## src/rtl/fifo_control_if.sv

```systemverilog
// rtl/fifo_control_if.sv - push/pop handshake and status bundle for fifo_control
interface fifo_control_if #(
    parameter int address_width = 2
);
    logic                     push;
    logic                     pop;
    logic                     wr_enable;
    logic                     rd_enable;
    logic [address_width-1:0] wr_ptr;
    logic [address_width-1:0] rd_ptr;
    logic [address_width:0]   count;
    logic                     full;
    logic                     empty;
    logic                     almost_full;
    logic                     almost_empty;
    logic                     fifo_error;
    logic                     valid_out;

    modport master (
        output push, pop,
        input  wr_enable, rd_enable, wr_ptr, rd_ptr, count,
        input  full, empty, almost_full, almost_empty, fifo_error, valid_out
    );

    modport slave (
        input  push, pop,
        output wr_enable, rd_enable, wr_ptr, rd_ptr, count,
        output full, empty, almost_full, almost_empty, fifo_error, valid_out
    );
endinterface

```

## src/rtl/fifo_control.sv

```systemverilog
// rtl/fifo_control.sv - FIFO pointer/occupancy/flag controller; FIFO_ERR_STICKY_EN latches fifo_error until reset
module fifo_control #(
    parameter int address_width    = 2,
    parameter int almost_full_thr  = 3,
    parameter int almost_empty_thr = 1
) (
    input  logic          clk,
    input  logic          reset,
    fifo_control_if.slave bus
);
    localparam int depth = 1 << address_width;
    localparam logic [address_width:0] depth_c  = depth[address_width:0];
    localparam logic [address_width:0] af_thr_c = almost_full_thr[address_width:0];
    localparam logic [address_width:0] ae_thr_c = almost_empty_thr[address_width:0];

    logic [address_width-1:0] wr_ptr_q;
    logic [address_width-1:0] rd_ptr_q;
    logic [address_width:0]   count_q;
    logic                     valid_q;
    logic                     error_q;
    logic                     full;
    logic                     empty;
    logic                     pop_acc;
    logic                     push_acc;
    logic                     error_now;

    assign full  = (count_q == depth_c);
    assign empty = (count_q == '0);

    // Strobes are gated by reset so the array sees no access while reset is held low.
    assign pop_acc   = reset && bus.pop && !empty;
    assign push_acc  = reset && bus.push && (!full || pop_acc);
    assign error_now = (bus.push && !push_acc) || (bus.pop && empty);

    always_ff @(posedge clk or negedge reset) begin
        if (!reset) begin
            wr_ptr_q <= '0;
            rd_ptr_q <= '0;
            count_q  <= '0;
            valid_q  <= 1'b0;
            error_q  <= 1'b0;
        end else begin
            if (push_acc) begin
                wr_ptr_q <= wr_ptr_q + 1'b1;
            end
            if (pop_acc) begin
                rd_ptr_q <= rd_ptr_q + 1'b1;
            end
            case ({push_acc, pop_acc})
                2'b10:   count_q <= count_q + 1'b1;
                2'b01:   count_q <= count_q - 1'b1;
                default: count_q <= count_q;
            endcase
            valid_q <= pop_acc;
`ifdef FIFO_ERR_STICKY_EN
            error_q <= error_q || error_now;
`else
            error_q <= error_now;
`endif
        end
    end

    assign bus.wr_enable    = push_acc;
    assign bus.rd_enable    = pop_acc;
    assign bus.wr_ptr       = wr_ptr_q;
    assign bus.rd_ptr       = rd_ptr_q;
    assign bus.count        = count_q;
    assign bus.full         = full;
    assign bus.empty        = empty;
    assign bus.almost_full  = (count_q >= af_thr_c);
    assign bus.almost_empty = (count_q <= ae_thr_c);
    assign bus.fifo_error   = error_q;
    assign bus.valid_out    = valid_q;
endmodule

```

## src/flat_wrapper.sv

```systemverilog
// flat-port wrapper written by rule: the top's interface ports become plain ports
module fifo_control_flat 
#(
    parameter int address_width    = 2,
    parameter int almost_full_thr  = 3,
    parameter int almost_empty_thr = 1
)
  (clk, reset, bus_push, bus_pop, bus_wr_enable, bus_rd_enable, bus_wr_ptr, bus_rd_ptr, bus_count, bus_full, bus_empty, bus_almost_full, bus_almost_empty, bus_fifo_error, bus_valid_out);
  fifo_control_if #(.address_width(address_width)) bus_i ();
  input  logic clk;
  input  logic reset;
  input wire logic [$bits(bus_i.push)-1:0] bus_push;
  input wire logic [$bits(bus_i.pop)-1:0] bus_pop;
  output wire logic [$bits(bus_i.wr_enable)-1:0] bus_wr_enable;
  output wire logic [$bits(bus_i.rd_enable)-1:0] bus_rd_enable;
  output wire logic [$bits(bus_i.wr_ptr)-1:0] bus_wr_ptr;
  output wire logic [$bits(bus_i.rd_ptr)-1:0] bus_rd_ptr;
  output wire logic [$bits(bus_i.count)-1:0] bus_count;
  output wire logic [$bits(bus_i.full)-1:0] bus_full;
  output wire logic [$bits(bus_i.empty)-1:0] bus_empty;
  output wire logic [$bits(bus_i.almost_full)-1:0] bus_almost_full;
  output wire logic [$bits(bus_i.almost_empty)-1:0] bus_almost_empty;
  output wire logic [$bits(bus_i.fifo_error)-1:0] bus_fifo_error;
  output wire logic [$bits(bus_i.valid_out)-1:0] bus_valid_out;
  assign bus_i.push = bus_push;
  assign bus_i.pop = bus_pop;
  assign bus_wr_enable = bus_i.wr_enable;
  assign bus_rd_enable = bus_i.rd_enable;
  assign bus_wr_ptr = bus_i.wr_ptr;
  assign bus_rd_ptr = bus_i.rd_ptr;
  assign bus_count = bus_i.count;
  assign bus_full = bus_i.full;
  assign bus_empty = bus_i.empty;
  assign bus_almost_full = bus_i.almost_full;
  assign bus_almost_empty = bus_i.almost_empty;
  assign bus_fifo_error = bus_i.fifo_error;
  assign bus_valid_out = bus_i.valid_out;
  fifo_control #(.address_width(address_width), .almost_full_thr(almost_full_thr), .almost_empty_thr(almost_empty_thr)) u_core (.clk(clk), .reset(reset), .bus(bus_i));
endmodule
```

## config.mk

```make
export PLATFORM = ihp-sg13g2
export DESIGN_NAME = fifo_control_flat
export DESIGN_NICKNAME = d
export VERILOG_FILES = /design/src/rtl/fifo_control_if.sv /design/src/rtl/fifo_control.sv /design/src/flat_wrapper.sv
export SDC_FILE = /design/constraint.sdc
export NUM_CORES = 1
export LEC_CHECK = 0
export BUFFER_PORTS_ARGS = -buffer_cell sg13g2_buf_2
export CELL_PAD_IN_SITES_DETAIL_PLACEMENT = 0
export CELL_PAD_IN_SITES_GLOBAL_PLACEMENT = 1
export CORE_AREA = 20 20 83 86
export DETAILED_ROUTE_END_ITERATION = 16
export DIE_AREA = 0 0 103 106
export GPL_ROUTABILITY_DRIVEN = 0
export PLACE_DENSITY_LB_ADDON = 0.1
export SLEW_MARGIN = 20
export SYNTH_ARGS = -nofsm -noshare
export SYNTH_HDL_FRONTEND = slang
export SYNTH_SLANG_ARGS = --single-unit
```

## constraint.sdc

```tcl
create_clock -name clk -period 0.8 [get_ports clk]
set_input_delay 0.04 -clock clk [delete_from_list [all_inputs] [get_ports clk]]
set_output_delay 0.04 -clock clk [all_outputs]
set_load 0.02 [all_outputs]
```

==> results of run 1 <==
-- logic make-up after synthesis --
group / share of synthesized area (%)
xor gates and xnor gates: 8.000
and+or+nand+nor: 21.17
buffers and inverters: 15.67
AOI/OAI and AO/OA: 14.67
DFF: 40.50
-- cell type report --
class	count	area share [%]
Multi-Input combinational cell	45	36.08
Sequential cell	9	33.74
Timing Repair Buffer	36	25.65
Clock buffer	3	2.058
Inverter	5	2.058
Clock inverter	1	0.4115
-- registers in the layout, summed over array words and instances (netlist names) --
| signal | count |
|---|---|
| u_core.bus.count | 3 |
| u_core.bus.valid_out | 1 |
| u_core.bus.fifo_error | 1 |
| u_core.bus.wr_ptr | 2 |
| u_core.bus.rd_ptr | 2 |
-- repair_timing --
action | 4_1_cts | 5_1_grt
setup endpoints to repair | 3 | 7
setup buffers | 4 | 5
gates resized for setup | 2 | 1
pin swaps | 1 | 2
-- power breakdown --
| group | total (uW) | internal (uW) | switching [uW] |
|---|---|---|---|
| logic | 883 | 434 | 449 |
| clock network | 183 | 78.5 | 105 |
| registers | 966 | 862 | 104 |
| total | 2030 | 1370 | 658 |
-- synth_stat cells --
| library cell | count |
|---|---|
| dfrbpq_1 | 9 |
| o21ai_1 | 7 |
| inv_1 | 5 |
| nor2b_1 | 4 |
| xor2_1 | 4 |
| a21oi_1 | 3 |
| and2_1 | 3 |
| nand2_1 | 3 |
| nand2b_1 | 3 |
| a21o_1 | 2 |
| a221oi_1 | 2 |
| buf_16 | 2 |
| buf_4 | 2 |
| nand3_1 | 2 |
| nor2_1 | 2 |
| nor2_2 | 2 |
| xnor2_1 | 2 |
| a21oi_2 | 1 |
| and3_1 | 1 |
| buf_8 | 1 |
| nand3b_1 | 1 |
| nor2b_2 | 1 |
| nor3_1 | 1 |
| nor3_2 | 1 |
-- worst min-delay path by stage --
stage,startpoint,end,slack [ns]
CTS,reset,u_core.bus.count[0],0.1
floorplan,reset,u_core.bus.count[1],0.14
finish,reset,u_core.bus.count[0],0.1
detailed placement,reset,u_core.bus.count[0],0.27
global placement,u_core.bus.wr_ptr[1],u_core.bus.wr_ptr[1],0.26
global route,reset,u_core.bus.count[0],0.10
-- cell usage in the layout (no fill, tap or decap), types with 3 or more instances in the layout --
master and instances:
nand2_1 3, and2_1 3, a21oi_1 3, dfrbpq_2 3, nand2b_1 3, buf_1 12, nor2b_1 4, o21ai_1 7
xor2_1 4, buf_2 24, inv_1 6, dfrbpq_1 6
-- stage by stage --
stage          setup slack [ns]  area (um2)
5_1_grt                -0.03272        1323
4_1_cts               -0.004046        1281
3_5_place_dp            0.06872        1203
2_1_floorplan          -0.06875        1092
3_3_place_gp            0.06253        1203
6_report                0.05117        1323
-- per-layer routing --
metal,vias up,global-route usage (%)
Metal1,286,-
Metal2,228,6.851
Metal3,2,4.872
Metal4,0,0
Metal5,-,0
-- worst register-to-register path, delay by kind of cell (launching register included) --
family / cells / stage delay (ns)
buf+inv: 1 / 0.09
simple gates: 2 / 0.25
compound gates: 1 / 0.07
flops: 1 / 0.22
==> flow_metrics.py, run 1 <==
metrics = {
    "status": {
        "status": "completed",
    },
    "clock_tree": {
        "cts_buffer_depth": 2,
        "path_clk_slew_ns": 0.06,
        "clk_latency_ns": 0.16,
        "cts_sinks": 9,
        "cts_tree": "built",
        "htree_levels": 1,
        "postCtsHoldBufs": 0,
        "cts-root-buf": "buf_2",
        "cts_buffers": 3,
    },
    "synthesis": {
        "synth_top_area_share_pct": 40.50,
        "syn-instance-count": 64,
        "synth_seq_cells": 9,
        "avgSynthCellArea_um2": 17.01,
        "synthTopCellsByArea": "dfrbpq_1 (40%), buf_16 (8.3%), o21ai_1 (5.8%), xor2_1 (5.3%), nor2b_1 (3.3%)",
        "syn_area_mm2": 0.001089,
        "synth_seq_area_share_pct": 40.50,
        "yosysTopAreaCell": "dfrbpq_1",
        "syn_nets": 68,
        "yosysWarnings": 1,
        "ys_types": 24,
    },
    "critical_path": {
        "r2r_cells": 4,
        "timing.critical_path.from": "u_core.bus.count[2]",
        "critical_path_depth": 4,
        "start_kind": "flop",
        "crit_arrival_ns": 0.79,
        "slowest_stage": "dfrbpq_2",
        "critPathBufInv": 1,
        "crit_end": "u_core.bus.count[2]",
        "critPathKind": "flop to flop",
        "cpPeakStageDelay_ns": 0.22,
        "rrSetupSlack_ns": 0.05,
        "r2r-start": "u_core.bus.count[2]",
        "critPathCaptureType": "flop",
        "r2r_end": "u_core.bus.count[2]",
        "critPathMaxFanout": 5,
        "path_cells": "nor2b_2 > buf_1 > and3_1 > a221oi_1",
        "critical-path-top-delay-family": "simple AND/OR/NAND/NOR gates",
        "worstPathRequired_ns": 0.84,
    },
    "die": {
        "initial_core_util_pct": 28.85,
        "chipHeight_um": 106,
        "rows": 16,
        "core_area_mm2": 0.003774,
        "die_w_um": 103,
        "die_area_mm2": 0.01092,
        "boundaryPins": 19,
        "taps": 0,
    },
    "job": {
        "drv_cap": 0,
    },
    "timing": {
        "tightest_slew_ns": 0.1432,
        "finalSetupTns_ns": 0,
        "period_share_pct": 93.60,
        "fmax_mhz": 1335,
        "finClkSkew_ns": 0.0008077,
        "period_minus_slack_ns": 0.7488,
        "relSlewSlack_pct": 94.29,
        "holdWs_ns": 0.09956,
        "hold_viol": 0,
        "rsz0062_at_grt": "yes",
        "setup_viol": 0,
        "drv_fanout": 0,
        "slew_viol_final": 0,
    },
    "routing": {
        "drt_iter0_markers": 32,
        "ant_nets": 0,
        "wirelength_um": 2143,
        "drc": 0,
        "wl_metal4_um": 1,
        "wl_per_cell_um": 21.65,
        "vias": 516,
        "first_pass_iters": 4,
        "routed.top_layer": "Metal4",
        "wl_metal3_um": 1039,
        "routedLengthmetal2_um": 1102,
        "drt-vias-per-instance": 5.212,
    },
    "grt": {
        "grt_max_degree": 9,
        "grt_pass1_wl_um": 3362,
        "overflow": 0,
        "antenna_found_initial": 0,
        "grt_pass1_vias": 544,
        "grt_usage_pct": 2.861,
    },
    "final_layout": {
        "area_growth_syn_to_layout_pct": 21.50,
        "final_nets": 104,
        "multiInputGateArea_um2": 477.2,
        "stdcell_count": 99,
        "seqCellArea_um2": 446.3,
        "utilization_pct": 35.05,
        "drive_above_1_share_pct": 35.35,
        "n_antenna_cell": 0,
        "fill_cells": 270,
    },
    "pwr": {
        "power_leakage_uw": 0.1561,
        "p_per_area_mw_per_mm2": 1536,
        "ir_drop_mv": 5.855,
        "power_uw": 2032,
    },
    "min_path": {
        "hold_class": "input port to asynchronous set/reset pin",
    },
    "placed_design": {
        "port_buffers": 18,
        "hpwl_um": 1683,
        "post-place-cells": 86,
    },
}
Power figures use the tool's default switching activity.
==> run 2: changes to the inputs <==
--- a/config.mk
+++ b/config.mk
@@ -5,6 +5,7 @@
 export SDC_FILE = /design/constraint.sdc
 export NUM_CORES = 1
 export LEC_CHECK = 0
+export ABC_CLOCK_PERIOD_IN_PS = 800
 export BUFFER_PORTS_ARGS = -buffer_cell sg13g2_buf_2
 export CELL_PAD_IN_SITES_DETAIL_PLACEMENT = 0
 export CELL_PAD_IN_SITES_GLOBAL_PLACEMENT = 1
@@ -13,6 +14,7 @@
 export DIE_AREA = 0 0 103 106
 export GPL_ROUTABILITY_DRIVEN = 0
 export PLACE_DENSITY_LB_ADDON = 0.1
+export RECOVER_POWER = 100
 export SLEW_MARGIN = 20
 export SYNTH_ARGS = -nofsm -noshare
 export SYNTH_HDL_FRONTEND = slang
==> flow_metrics.py, run 2 (synthesis results as in run 1) <==
metrics = {
    "status": {
        "status": "completed",
    },
    "die": {
        "rows": 16,
        "core_area_mm2": 0.003774,
        "die_w_um": 103,
        "boundaryPins": 19,
        "taps": 0,
        "die_area_mm2": 0.01092,
        "initial_core_util_pct": 28.85,
        "chipHeight_um": 106,
    },
    "timing": {
        "relSlewSlack_pct": 93.84,
        "holdWs_ns": 0.1043,
        "period_share_pct": 95.62,
        "rsz0062_at_grt": "yes",
        "slew_viol_final": 0,
        "post-route-worst-setup-slack_ns": 0.03505,
        "hold_viol": 0,
        "drv_fanout": 0,
        "period_minus_slack_ns": 0.7649,
        "setup_viol": 0,
        "finalSetupTns_ns": 0,
        "tightest_slew_ns": 0.1546,
        "fmax_mhz": 1307,
        "finClkSkew_ns": 0.001924,
    },
    "clock_tree": {
        "postCtsHoldBufs": 0,
        "cts_buffers": 3,
        "cts_buffer_depth": 2,
        "cts_sinks": 9,
        "cts-root-buf": "buf_2",
        "path_clk_slew_ns": 0.06,
        "clk_latency_ns": 0.16,
        "htree_levels": 1,
        "cts_tree": "built",
    },
    "placed_design": {
        "hpwl_um": 1683,
        "port_buffers": 18,
        "post-place-cells": 86,
        "place_ws_ns": 0.06872,
    },
    "grt": {
        "grt_usage_pct": 2.861,
        "grt_pass1_wl_um": 3362,
        "overflow": 0,
        "grt_max_degree": 9,
        "grt_pass1_vias": 544,
        "antenna_found_initial": 0,
    },
    "final_layout": {
        "multiInputGateArea_um2": 471.7,
        "stdcell_count": 99,
        "seqCellArea_um2": 446.3,
        "layout_common_cells": "buf_1 (22), buf_2 (14), o21ai_1 (7)",
        "n_antenna_cell": 0,
        "final_common_cell": "buf_1",
        "drive_above_1_share_pct": 24.24,
        "final_nets": 104,
        "fill_cells": 276,
        "largest_reg_flops": 3,
        "area_growth_syn_to_layout_pct": 19.33,
    },
    "routing": {
        "ant_nets": 0,
        "drt-vias-per-instance": 5.303,
        "routedLengthmetal2_um": 1073,
        "vias": 525,
        "wl_per_cell_um": 21.60,
        "drt_iter0_markers": 36,
        "wl_metal4_um": 31,
        "drc": 0,
        "wirelength_um": 2138,
        "first_pass_iters": 4,
        "wl_metal3_um": 1034,
    },
    "min_path": {
        "hold_class": "input port to flop",
        "min_from": "bus_push",
        "hold_path_depth": 3,
    },
    "pwr": {
        "power_leakage_uw": 0.1561,
        "p_per_area_mw_per_mm2": 1541,
        "ir_drop_mv": 5.802,
    },
    "job": {
        "drv_cap": 0,
    },
    "critical_path": {
        "critPathCaptureType": "primary output",
        "worstPathRequired_ns": 0.76,
        "r2r-start": "u_core.bus.count[2]",
        "rrSetupSlack_ns": 0.06,
        "r2r_end": "u_core.bus.count[1]",
        "critPathMaxFanout": 5,
        "r2r_cells": 4,
        "crit_end": "bus_wr_enable",
        "timing.critical_path.from": "u_core.bus.count[2]",
        "start_kind": "flop",
        "crit_arrival_ns": 0.72,
        "critPathKind": "flop to primary output",
    },
}
run 2: cell count changes in the layout (fill, tap and decap cells not counted):
cell	delta
buf_2	-10
a21oi_2	-1
a21oi_1	+1
buf_1	+10
run 2: layout make-up:
class / count / area share [%]
clock buffers: 3 / 2.095
repair buffers: 36 / 24.72
inverters: 5 / 2.095
clock inverters: 1 / 0.4190
flip-flops and latches: 9 / 34.36
multi-input cells: 45 / 36.31
run 2: metal layers:
metal	global-route usage (%)	share of wire, %
Metal2	6.851	50
Metal3	4.872	48
Metal4	0	1.4
Metal5	0	0
run 2: through the flow:
stage | power, uW | utilization [%] | cell area [um2]
after global placement | 1790 | 31.87 | 1203
after global routing | 2131 | 34.42 | 1299
after CTS | 2009 | 33.94 | 1281
final | 2001 | 34.42 | 1299
after floorplan | 1556 | - | 1092
after detailed placement | 1782 | 31.87 | 1203
run 2: how the worst min path moves through the flow:
stage                                 end  slack [ns]
CTS                   u_core.bus.count[0]         0.1
global placement     u_core.bus.wr_ptr[1]        0.26
floorplan             u_core.bus.count[1]        0.14
finish              u_core.bus.fifo_error        0.10
global route        u_core.bus.fifo_error        0.13
detailed placement    u_core.bus.count[0]        0.27
run 2: repair_timing:
action	4_1_cts	5_1_grt
setup endpoints to repair	3	7
endpoints found under the hold margin	0	0
setup buffers	4	5
gates resized for setup	2	1
pin swaps	1	2
run 2: report_power, final:
group          switching, uW  internal [uW]
clock                    106           78.5
combinational            446            407
sequential               102            862
total                    655           1350
run 2: critical path: stages (launching register included):
cell and delay, ns:
dfrbpq_2 0.22, nor2b_2 0.12, a21oi_1 0.10, buf_2 0.12
==> run 3: changes to the inputs <==
--- a/config.mk
+++ b/config.mk
@@ -9,9 +9,9 @@
 export BUFFER_PORTS_ARGS = -buffer_cell sg13g2_buf_2
 export CELL_PAD_IN_SITES_DETAIL_PLACEMENT = 0
 export CELL_PAD_IN_SITES_GLOBAL_PLACEMENT = 1
-export CORE_AREA = 20 20 83 86
+export CORE_AREA = 25 25 88 91
 export DETAILED_ROUTE_END_ITERATION = 16
-export DIE_AREA = 0 0 103 106
+export DIE_AREA = 0 0 113 116
 export GPL_ROUTABILITY_DRIVEN = 0
 export PLACE_DENSITY_LB_ADDON = 0.1
 export RECOVER_POWER = 100
==> flow_metrics.py, run 3 (synthesis results as in run 1) <==
metrics = {
    "pwr": {
        "seqPwrFrac_pct": 47.7,
        "combPwrFrac_pct": 43.7,
        "power_leakage_uw": 0.1719,
        "p_sw_share_pct": 33.21,
        "clkPwrFrac_pct": 8.6,
        "p_per_area_mw_per_mm2": 1517,
        "switchingPower_uw": 680.8,
        "ir_drop_mv": 6.022,
        "power.internal_uw": 1369,
    },
    "timing": {
        "finClkSkew_ns": 0.003679,
        "fmax_mhz": 1264,
        "relSlewSlack_pct": 94.01,
        "setup_viol": 0,
        "drv_fanout": 0,
        "hold_viol": 0,
        "period_minus_slack_ns": 0.7912,
        "tightest_slew_ns": 0.1501,
        "slew_viol_final": 0,
        "period_share_pct": 98.90,
        "rsz0062_at_grt": "yes",
    },
    "routing": {
        "wl_per_cell_um": 24.41,
        "wl_metal3_um": 1064,
        "first_pass_iters": 3,
        "routedLengthmetal2_um": 1400,
        "wirelength_um": 2465,
        "drt-vias-per-instance": 5.198,
        "drt_iter0_markers": 31,
        "drc": 0,
        "wl_metal4_um": 0,
        "ant_nets": 0,
        "routed.top_layer": "Metal3",
        "vias": 525,
    },
    "grt": {
        "overflow": 0,
        "antenna_found_initial": 0,
        "grt_pass1_wl_um": 3643,
        "grt_pass1_vias": 565,
        "grt_max_degree": 9,
        "grt_usage_pct": 2.638,
    },
    "final_layout": {
        "final_common_cell": "buf_1",
        "layout_common_cells": "buf_1 (22), buf_2 (14), o21ai_1 (7)",
        "design_area_mm2": 0.001352,
        "n_antenna_cell": 0,
        "final_nets": 106,
        "area_growth_syn_to_layout_pct": 24.17,
        "drive_above_1_share_pct": 26.73,
        "utilization_pct": 33.71,
        "fill_cells": 280,
        "largest_reg_flops": 3,
    },
    "die": {
        "taps": 0,
        "initial_core_util_pct": 27.15,
        "boundaryPins": 19,
        "core_area_mm2": 0.004010,
        "die_w_um": 113,
        "chipHeight_um": 116,
        "rows": 17,
        "die_area_mm2": 0.01311,
    },
    "critical_path": {
        "crit_arrival_ns": 0.75,
        "r2r-start": "u_core.bus.count[1]",
        "r2r_end": "u_core.bus.rd_ptr[0]",
        "critPathCaptureType": "primary output",
        "timing.critical_path.from": "u_core.bus.count[1]",
        "r2r_cells": 4,
        "critPathKind": "flop to primary output",
        "rrSetupSlack_ns": 0.02,
        "start_kind": "flop",
        "crit_end": "bus_rd_enable",
        "critPathMaxFanout": 8,
        "worstPathRequired_ns": 0.76,
    },
    "placed_design": {
        "hpwl_um": 1863,
        "place_area_mm2": 0.001199,
        "port_buffers": 18,
    },
    "clock_tree": {
        "cts-root-buf": "buf_2",
        "cts_buffers": 3,
        "cts_tree": "built",
        "cts_buffer_depth": 2,
        "cts_sinks": 9,
        "clk_latency_ns": 0.16,
        "path_clk_slew_ns": 0.06,
        "htree_levels": 1,
    },
    "status": {
        "status": "completed",
    },
    "job": {
        "drv_cap": 0,
    },
    "min_path": {
        "hold_class": "input port to flop",
    },
}
## run 3: worst min path at each step
| stage | slack, ns | from | endpoint | depth (start not counted) |
|---|---|---|---|---|
| 2_1_floorplan | 0.14 | reset | u_core.bus.count[1] | 0 |
| 3_3_place_gp | 0.27 | u_core.bus.wr_ptr[1] | u_core.bus.wr_ptr[1] | 1 |
| 3_5_place_dp | 0.27 | u_core.bus.wr_ptr[1] | u_core.bus.wr_ptr[1] | 1 |
| 4_1_cts | 0.10 | bus_pop | u_core.bus.fifo_error | 3 |
| 5_1_grt | 0.11 | bus_pop | u_core.bus.fifo_error | 3 |
| 6_report | 0.10 | bus_pop | u_core.bus.fifo_error | 3 |
## run 3: timing repair
| item | in CTS | in global routing |
|---|---|---|
| hold endpoints to repair | 0 | 0 |
| pin swaps | 1 | 4 |
| gates resized for setup | 2 | 5 |
| setup buffers | 5 | 6 |
| setup endpoints to repair | 9 | 9 |
| hold buffers | 0 | 0 |
## run 3: metrics by stage
step | hold slack, ns | setup WS (ns) | total power [uW] | setup TNS [ns] | cells
2_1_floorplan | 0.1370 | -0.06875 | 1556 | -0.1030 | 64
3_3_place_gp | 0.2661 | -0.02785 | 1779 | -0.02785 | 87
3_5_place_dp | 0.2689 | 0.01440 | 1777 | 0 | 87
4_1_cts | 0.1025 | -0.01097 | 1999 | -0.01097 | 96
5_1_grt | 0.1130 | -0.06447 | 2213 | -0.3772 | 101
6_report | 0.1039 | 0.008813 | 2050 | 0 | 101
## run 3: layout make-up
| cell class | instances | area [um2] | area share (%) |
|---|---|---|---|
| multi-input combinational | 45 | 477.2 | 35.30 |
| sequential | 9 | 446.3 | 33.02 |
| timing repair buffer | 38 | 368.3 | 27.25 |
| clock buffer | 3 | 27.22 | 2.013 |
| inverter | 5 | 27.22 | 2.013 |
| clock inverter | 1 | 5.443 | 0.4027 |
## run 3: per-layer routing
metal / vias to the layer above / global-route usage, %
Metal1: 290 / -
Metal2: 235 / 6.470
Metal3: 0 / 4.283
Metal4: 0 / 0
Metal5: - / 0
## run 3: critical path, stage by stage (launching register included)
cell and delay [ns]:
dfrbpq_2 0.24, nor3_2 0.17, nor2_2 0.09, buf_8 0.09
## run 3: power by group through the flow
stage	Clock (uW)	Sequential, uW	Combinational [uW]
2_1_floorplan	0	1040	512
3_3_place_gp	0	996	783
3_5_place_dp	0	998	779
4_1_cts	188	983	828
5_1_grt	216	999	998
6_report	176	977	896
